**src/rtl/spi_regmap_pkg.sv**
```systemverilog
// ---------------------------------------------------------------------------
// spi_regmap_pkg
// Shared definitions for the burst-capable SPI register map:
//   state_t  - frame state machine encoding (IDLE / CMD / DATA)
//   RW_*     - value of the first frame bit for write and read
//   cmdLen() - number of command bits in a frame (R/W bit + address)
// ---------------------------------------------------------------------------
package spi_regmap_pkg;

  typedef enum logic [1:0] {
    ST_IDLE = 2'd0,
    ST_CMD  = 2'd1,
    ST_DATA = 2'd2
  } state_t;

  localparam logic RW_WRITE = 1'b0;
  localparam logic RW_READ  = 1'b1;

  function automatic int cmdLen(input int addrWidth);
    return 1 + addrWidth;
  endfunction

endpackage

```
**src/rtl/spi_sync_edge.sv**
```systemverilog
// ---------------------------------------------------------------------------
// spi_sync_edge
// Two-flop synchroniser for one asynchronous pin followed by a rise/fall
// pulse detector. A pin edge shows up as a one-clk pulse two clocks later,
// so logic acting on the pulse changes state on the third clock.
// Ports:
//   clk, rst_n - system clock, async active-low reset
//   i_async    - asynchronous input pin
//   o_sync     - synchronised level
//   o_rise     - one-clk pulse on a synchronised rising edge
//   o_fall     - one-clk pulse on a synchronised falling edge
// ---------------------------------------------------------------------------
module spi_sync_edge (
  input  logic clk,
  input  logic rst_n,
  input  logic i_async,
  output logic o_sync,
  output logic o_rise,
  output logic o_fall
);

  logic r_meta;
  logic r_sync;
  logic r_prev;

  // All stages reset low: a pin that is already low when reset releases
  // never produces a false fall pulse, so a frame interrupted by reset is
  // only picked up again on the next genuine cs falling edge.
  always_ff @(posedge clk or negedge rst_n) begin
    if (!rst_n) begin
      r_meta <= 1'b0;
      r_sync <= 1'b0;
      r_prev <= 1'b0;
    end else begin
      r_meta <= i_async;
      r_sync <= r_meta;
      r_prev <= r_sync;
    end
  end

  assign o_sync = r_sync;
  assign o_rise = r_sync & ~r_prev;
  assign o_fall = ~r_sync & r_prev;

endmodule

```
**src/rtl/spi_regmap_burst.sv**
```systemverilog
// ---------------------------------------------------------------------------
// spi_regmap_burst
// SPI mode-0 slave register map with burst access. A frame is one R/W bit,
// ADDR_WIDTH address bits, then any number of DATA_WIDTH words (all MSB
// first); the address auto-increments per word and wraps at 2^ADDR_WIDTH.
// Addresses 0..NUM_CFG-1 are read/write config flops, the next NUM_STS
// addresses read the live sts_i words, anything above reads as zero.
// Ports:
//   clk, rst_n           - system clock, async active-low reset
//   sck_i, sdi_i, cs_ni  - SPI pins (asynchronous to clk)
//   sdo_o, sdo_oe_o      - SPI read data and its drive enable
//   cfg_o                - flattened config registers, word k at [k*DW +: DW]
//   sts_i                - flattened status words, same packing
//   wr_stb_o, wr_addr_o  - one-clk pulse and address per committed write
// ---------------------------------------------------------------------------
module spi_regmap_burst
  import spi_regmap_pkg::*;
#(
  parameter int ADDR_WIDTH = 7,
  parameter int DATA_WIDTH = 8,
  parameter int NUM_CFG    = 96,
  parameter int NUM_STS    = 32,
  parameter logic [DATA_WIDTH-1:0] CFG_RST_VAL = '0
) (
  input  logic                            clk,
  input  logic                            rst_n,
  input  logic                            sck_i,
  input  logic                            sdi_i,
  input  logic                            cs_ni,
  output logic                            sdo_o,
  output logic                            sdo_oe_o,
  output logic [NUM_CFG*DATA_WIDTH-1:0]   cfg_o,
  input  logic [NUM_STS*DATA_WIDTH-1:0]   sts_i,
  output logic                            wr_stb_o,
  output logic [ADDR_WIDTH-1:0]           wr_addr_o
);

  localparam int CMD_LEN = cmdLen(ADDR_WIDTH);
  localparam int CNT_W   = $clog2((CMD_LEN > DATA_WIDTH) ? CMD_LEN : DATA_WIDTH);
  localparam logic [CNT_W-1:0] CMD_LAST  = CNT_W'(CMD_LEN - 1);
  localparam logic [CNT_W-1:0] DATA_LAST = CNT_W'(DATA_WIDTH - 1);

  logic w_sckSync, w_sckRise, w_sckFall;
  logic w_csSync, w_csRise, w_csFall;

  spi_sync_edge u_sckSync (
    .clk     (clk),
    .rst_n   (rst_n),
    .i_async (sck_i),
    .o_sync  (w_sckSync),
    .o_rise  (w_sckRise),
    .o_fall  (w_sckFall)
  );

  spi_sync_edge u_csSync (
    .clk     (clk),
    .rst_n   (rst_n),
    .i_async (cs_ni),
    .o_sync  (w_csSync),
    .o_rise  (w_csRise),
    .o_fall  (w_csFall)
  );

  state_t                          r_state;
  logic [CNT_W-1:0]                r_bitCnt;
  logic [ADDR_WIDTH-1:0]           r_cmdSr;
  logic                            r_rw;
  logic [ADDR_WIDTH-1:0]           r_addr;
  logic [DATA_WIDTH-2:0]           r_rxSr;
  logic [DATA_WIDTH-1:0]           r_txSr;
  logic [NUM_CFG*DATA_WIDTH-1:0]   r_cfg;
  logic                            r_wrStb;
  logic [ADDR_WIDTH-1:0]           r_wrAddr;
  logic                            r_sdiMeta;
  logic                            r_sdiSync;

  // The bit arriving on this sck rise completes the shift registers, so the
  // full command/word is formed combinationally from the stored bits + sdi.
  logic [CMD_LEN-1:0]    w_cmdNext;
  logic [DATA_WIDTH-1:0] w_rxWord;
  int                    w_addrInt;
  logic [DATA_WIDTH-1:0] w_rdData;
  logic                  w_oe;

  assign w_cmdNext = {r_cmdSr, r_sdiSync};
  assign w_rxWord  = {r_rxSr, r_sdiSync};
  assign w_addrInt = int'(r_addr);

  always_comb begin
    w_rdData = '0;
    if (w_addrInt < NUM_CFG) begin
      w_rdData = r_cfg[w_addrInt*DATA_WIDTH +: DATA_WIDTH];
    end else if (w_addrInt < NUM_CFG + NUM_STS) begin
      w_rdData = sts_i[(w_addrInt - NUM_CFG)*DATA_WIDTH +: DATA_WIDTH];
    end
  end

  // sdi goes through the same two-flop delay as sck, so r_sdiSync is the
  // value that was on the pin when the detected sck edge happened.
  // cs high (edge or level) ends the frame and outranks any sck event in the
  // same clock, which is what discards a partially shifted word.
  always_ff @(posedge clk or negedge rst_n) begin
    if (!rst_n) begin
      r_state   <= ST_IDLE;
      r_bitCnt  <= '0;
      r_cmdSr   <= '0;
      r_rw      <= RW_WRITE;
      r_addr    <= '0;
      r_rxSr    <= '0;
      r_txSr    <= '0;
      r_cfg     <= {NUM_CFG{CFG_RST_VAL}};
      r_wrStb   <= 1'b0;
      r_wrAddr  <= '0;
      r_sdiMeta <= 1'b0;
      r_sdiSync <= 1'b0;
    end else begin
      r_sdiMeta <= sdi_i;
      r_sdiSync <= r_sdiMeta;
      r_wrStb   <= 1'b0;
      if (r_state != ST_IDLE && (w_csRise || w_csSync)) begin
        r_state  <= ST_IDLE;
        r_bitCnt <= '0;
        r_txSr   <= '0;
      end else begin
        case (r_state)
          // A frame only starts with sck at its mode-0 idle level, so a
          // glitchy start cannot misalign the command bits.
          ST_IDLE: begin
            if (w_csFall && !w_sckSync) begin
              r_state  <= ST_CMD;
              r_bitCnt <= '0;
            end
          end
          ST_CMD: begin
            if (w_sckRise) begin
              if (r_bitCnt == CMD_LAST) begin
                r_rw     <= w_cmdNext[CMD_LEN-1];
                r_addr   <= w_cmdNext[ADDR_WIDTH-1:0];
                r_bitCnt <= '0;
                r_state  <= ST_DATA;
              end else begin
                r_cmdSr  <= w_cmdNext[ADDR_WIDTH-1:0];
                r_bitCnt <= r_bitCnt + CNT_W'(1);
              end
            end
          end
          ST_DATA: begin
            if (w_sckRise) begin
              r_rxSr <= w_rxWord[DATA_WIDTH-2:0];
              if (r_bitCnt == DATA_LAST) begin
                if (r_rw == RW_WRITE && w_addrInt < NUM_CFG) begin
                  r_cfg[w_addrInt*DATA_WIDTH +: DATA_WIDTH] <= w_rxWord;
                  r_wrStb  <= 1'b1;
                  r_wrAddr <= r_addr;
                end
                r_addr   <= r_addr + ADDR_WIDTH'(1);
                r_bitCnt <= '0;
              end else begin
                r_bitCnt <= r_bitCnt + CNT_W'(1);
              end
            end else if (w_sckFall && r_rw == RW_READ) begin
              // A zero count means no bit of the current word has been
              // sampled yet: this is the word's first falling edge.
              if (r_bitCnt == '0) begin
                r_txSr <= w_rdData;
              end else begin
                r_txSr <= {r_txSr[DATA_WIDTH-2:0], 1'b0};
              end
            end
          end
          default: r_state <= ST_IDLE;
        endcase
      end
    end
  end

  assign w_oe      = (r_state == ST_DATA) && (r_rw == RW_READ) && !w_csSync;
  assign sdo_oe_o  = w_oe;
  assign sdo_o     = w_oe & r_txSr[DATA_WIDTH-1];
  assign cfg_o     = r_cfg;
  assign wr_stb_o  = r_wrStb;
  assign wr_addr_o = r_wrAddr;

endmodule
```
**config.mk**
```make
export PLATFORM = asap7
export DESIGN_NAME = spi_regmap_burst
export DESIGN_NICKNAME = d
export VERILOG_FILES = /design/src/rtl/spi_regmap_pkg.sv /design/src/rtl/spi_sync_edge.sv /design/src/rtl/spi_regmap_burst.sv
export SDC_FILE = /design/constraint.sdc
export NUM_CORES = 2
export LEC_CHECK = 0
export ABC_CLOCK_PERIOD_IN_PS = 376
export BUFFER_PORTS_ARGS = -buffer_cell BUFx2_ASAP7_75t_R
export CAP_MARGIN = 25
export CORE_MARGIN = 0.5
export CORE_UTILIZATION = 57
export CORNER = BC
export CTS_CLUSTER_SIZE = 16
export DETAILED_ROUTE_END_ITERATION = 16
export PLACE_DENSITY_LB_ADDON = 0.15
export SLEW_MARGIN = 20
export SYNTH_ARGS = -nofsm -noshare
export SYNTH_HDL_FRONTEND = slang
export SYNTH_SLANG_ARGS = --single-unit
export TNS_END_PERCENT = 50
```
**constraint.sdc**
```tcl
# times in ps, capacitances in fF
create_clock -name clk -period 376 [get_ports clk]
set_input_delay 37.6 -clock clk [delete_from_list [all_inputs] [get_ports clk]]
set_output_delay 37.6 -clock clk [all_outputs]
set_load 10 [all_outputs]
```
==> results.toml <==
[route]
post-route-drc-count = 0
wl_m4_mm = 8.02
avgRoutedWirePerCell_um = 4.35
drtIter0Drc = 2590
drt_first_pass_iters = 6
drt-total-wl_mm = 32.0
ant_nets = 0
avgViaCountPerCell = 9.33
via_count = 68500
wl_m3_mm = 13.3
wl_m2_mm = 7.10

[global_route]
grt_pass1_wl_mm = 41.8
grt_pass1_vias = 55200
grt_usage_pct = 28.1
grt_overflow = 0
grt_start_max_net_pins = 91

[setup_path]
cp_slowest_cell = "OA211x2"
cp.arrival_ps = 479
crit_path_start_kind = "register"
endpoint_kind = "register"
critPathRequiredTime_ps = 457
critical_path_class = "reg -> reg"
cp_top_family = "compound AO/OA/AOI/OAI gates"
critPathBufInv = 2
cp_max_fo = 90
cpPeakStageDelay_ps = 62
worstPathCellList = "BUFx6f, BUFx6f, OA211x2, OA21x2, OR3x1, AO22x1, OA21x2, OR4x1, AO32x1"

[power_and_ir_drop]
ir_drop_mv = 5.51
leakagePower_nw = 478
cellPowerDensity_mw_per_mm2 = 7440
finalPower_mw = 6.14

[worst_hold_path]
hold_class = "in -> reg"

[synthesis]
syn_area_per_cell_um2 = 0.130
ys_ff_latch = 819
synthArstFlopShare_pct = 100
synthFlopType = "DFFASRHQNx1"
synth_area_leaders = "DFFASRHQNx1 44%, AO21x1 9.2%, OA21x2 5.8%, NAND2x1 5.6%, INVx1 5.2%"
synth_warnings = 1
synth_cells = 5392
yosys.area.top_type = "DFFASRHQNx1"
synth_seq_area_share_pct = 44.1
synth.distinct_cells = 52
synthDominantCellAreaShare_pct = 44.1
syn_area_um2 = 703

[layout]
areaGrowthSynthToFinish_pct = 17.3
num_antenna_cells = 0
utilization_pct = 67.6
fin_nets = 7276
drive_above_1_share_pct = 31.5
fill_cells = 6845
final-instance-count-excl-fill = 7340

[run_status]
violations = "negative setup slack"
outcome = "finished with violations"

[place]
dp_cells = 7260
place_hpwl_mm = 24.0
port-buffer-count = 1038
dp_slack_ps = 19.0
place_congestion = 0.733

[floorplan]
pin_count = 1039
initial_core_util_pct = 57.6
die_h_um = 36.1
die_x_um = 36.1
row_count = 129
dieArea_mm2 = 0.00131
core-area_mm2 = 0.00122

[timing]
setup_tns_ps = -107
finalClockSkew_ps = 13.2
hold_viol_final = 0
setup_viol = 13
setup_slack_ps = -22.0
finalCritPeriodShare_pct = 106
finalCriticalPeriod_ps = 398
fmax_mhz = 2510
worstMarginPinSlew_ps = 238
rsz0062_at_grt = "true"
slew_violations = 0
timing.slew.headroom_pct = 25.6

[cts]
cts_setup_buffers = 0
cts_max_path_buffers = 3
cts_sinks = 819
root_buffer = "BUFx8"
cts_buffers = 57
h-tree-depth = 2
clk_latency_ps = 91
clk_pin_slew_ps = 12
cts_tree = "built"

[run]
cap_violations = 0
==> kinds of logic (layout without fill, tap and decap cells) <==
group / after synthesis / after routing / share of synthesized area, %
AOI/OAI and AO/OA: 1658 / 1658 / 24.4
xor gates and xnor gates: 7 / 7 / 0.160
adders and majority gates: 1 / 1 / 0.0187
buffers and inverters: 1315 / 2122 / 10.5
DFF: 819 / 819 / 44.1
other: 1 / 819 / 0.00622
and+or+nand+nor: 1591 / 1591 / 20.8
==> timing repair <==
| action | CTS | global route |
|---|---|---|
| hold endpoints to repair | 67 | 0 |
| endpoints found under the setup margin | 0 | 10 |
| gates resized for setup | 0 | 4 |
| hold buffers | 19 | 0 |
==> area by class of cell <==
type	instances	area (µm²)	area share, %
Multi-Input combinational cell	3257	319	38.7
Sequential cell	819	310	37.6
Timing Repair Buffer	1228	95.1	11.5
Inverter	833	36.7	4.44
Tie cell	819	35.8	4.34
Clock buffer	57	17.6	2.13
Tap cell	323	9.42	1.14
Clock inverter	4	1.08	0.131
==> worst reg2reg max path: stages (launching register included) <==
cell and delay, ps:
DFFASRHQNx1 49, BUFx6f 24, BUFx6f 54, OA211x2 134
OA21x2 20, OR3x1 20, AO22x1 19, OA21x2 21
OR4x1 26, AO32x1 23
==> cells in the mapped netlist (7+ instances only) <==
cell / instances
OA21x2: 398
DFFASRHQNx1: 819
OA222x2: 12
AND2x2: 181
AO222x2: 7
BUFx2: 413
XNOR2x2: 7
AO21x1: 738
AND3x4: 10
OR2x2: 33
AO32x1: 28
AND3x1: 191
OR5x1: 27
AO221x1: 94
BUFx3: 48
OAI21x1: 71
AOI21x1: 24
NAND2x1: 454
INVx1: 829
AO21x2: 8
AO22x1: 27
OAI22x1: 7
AND4x1: 153
AND5x1: 13
OR3x1: 148
NOR2x1: 259
OA211x2: 221
OR4x1: 102
BUFx6f: 19
==> metrics by stage <==
| step | hold WS (ps) | area (µm²) |
|---|---|---|
| finish | 9.58 | 825 |
| detailed placement | 31.5 | 805 |
| global route | 7.14 | 825 |
| global placement | 31.3 | 805 |
| floorplan | 20.7 | 739 |
| CTS | 1.36 | 825 |
==> cells in the final DEF (no fill, tap or decap), types with 148 or more instances in the layout <==
master and n:
BUFx2 1056, INVx1 826, DFFASRHQNx1 819, TIEHIx1 819, AO21x1 738, NAND2x1 454
OA21x2 398, NOR2x1 257, OA211x2 221, AND3x1 190, AND2x2 181, AND4x1 153
OR3x1 148
==> layer usage <==
metal / up-vias / track usage (%) / part of all wire, %
M7: - / 0.809 / 0.36
M6: 34 / 1.21 / 0.80
M5: 163 / 15.7 / 9.8
M4: 1982 / 19.2 / 25
M3: 10800 / 49.7 / 42
M2: 35000 / 55.7 / 22
M1: 20500 / - / -
==> flip-flops by register name, indices dropped and copies added, names as in the netlist, 2 cells and up <==
signal / flops
cfg_o: 768
r_state: 2
r_rxSr: 7
r_bitCnt: 3
r_txSr: 8
wr_addr_o: 7
r_cmdSr: 7
r_addr: 7
==> final timing paths <==
path | slack [ps] | endpoint | startpoint | cells after the start
setup / recovery | -22 | r_txSr[0] | r_addr[1] | 9
hold / removal | 10 | u_csSync.r_meta | cs_ni | 6
setup reg to reg | -22 | r_txSr[0] | r_addr[1] | 9
hold reg to reg | 29 | r_sdiSync | r_sdiMeta | 1
max in group asynchronous | 269 | cfg_o[140] | rst_n | 5
min in group asynchronous | 17 | cfg_o[599] | rst_n | 5
==> where the power goes <==
group	switching [mW]	internal, mW	total, mW
sequential	0.0213	1.82	1.84
clock	1.26	1.37	2.62
combinational	1.10	0.573	1.68
Power figures use the tool's default switching activity.
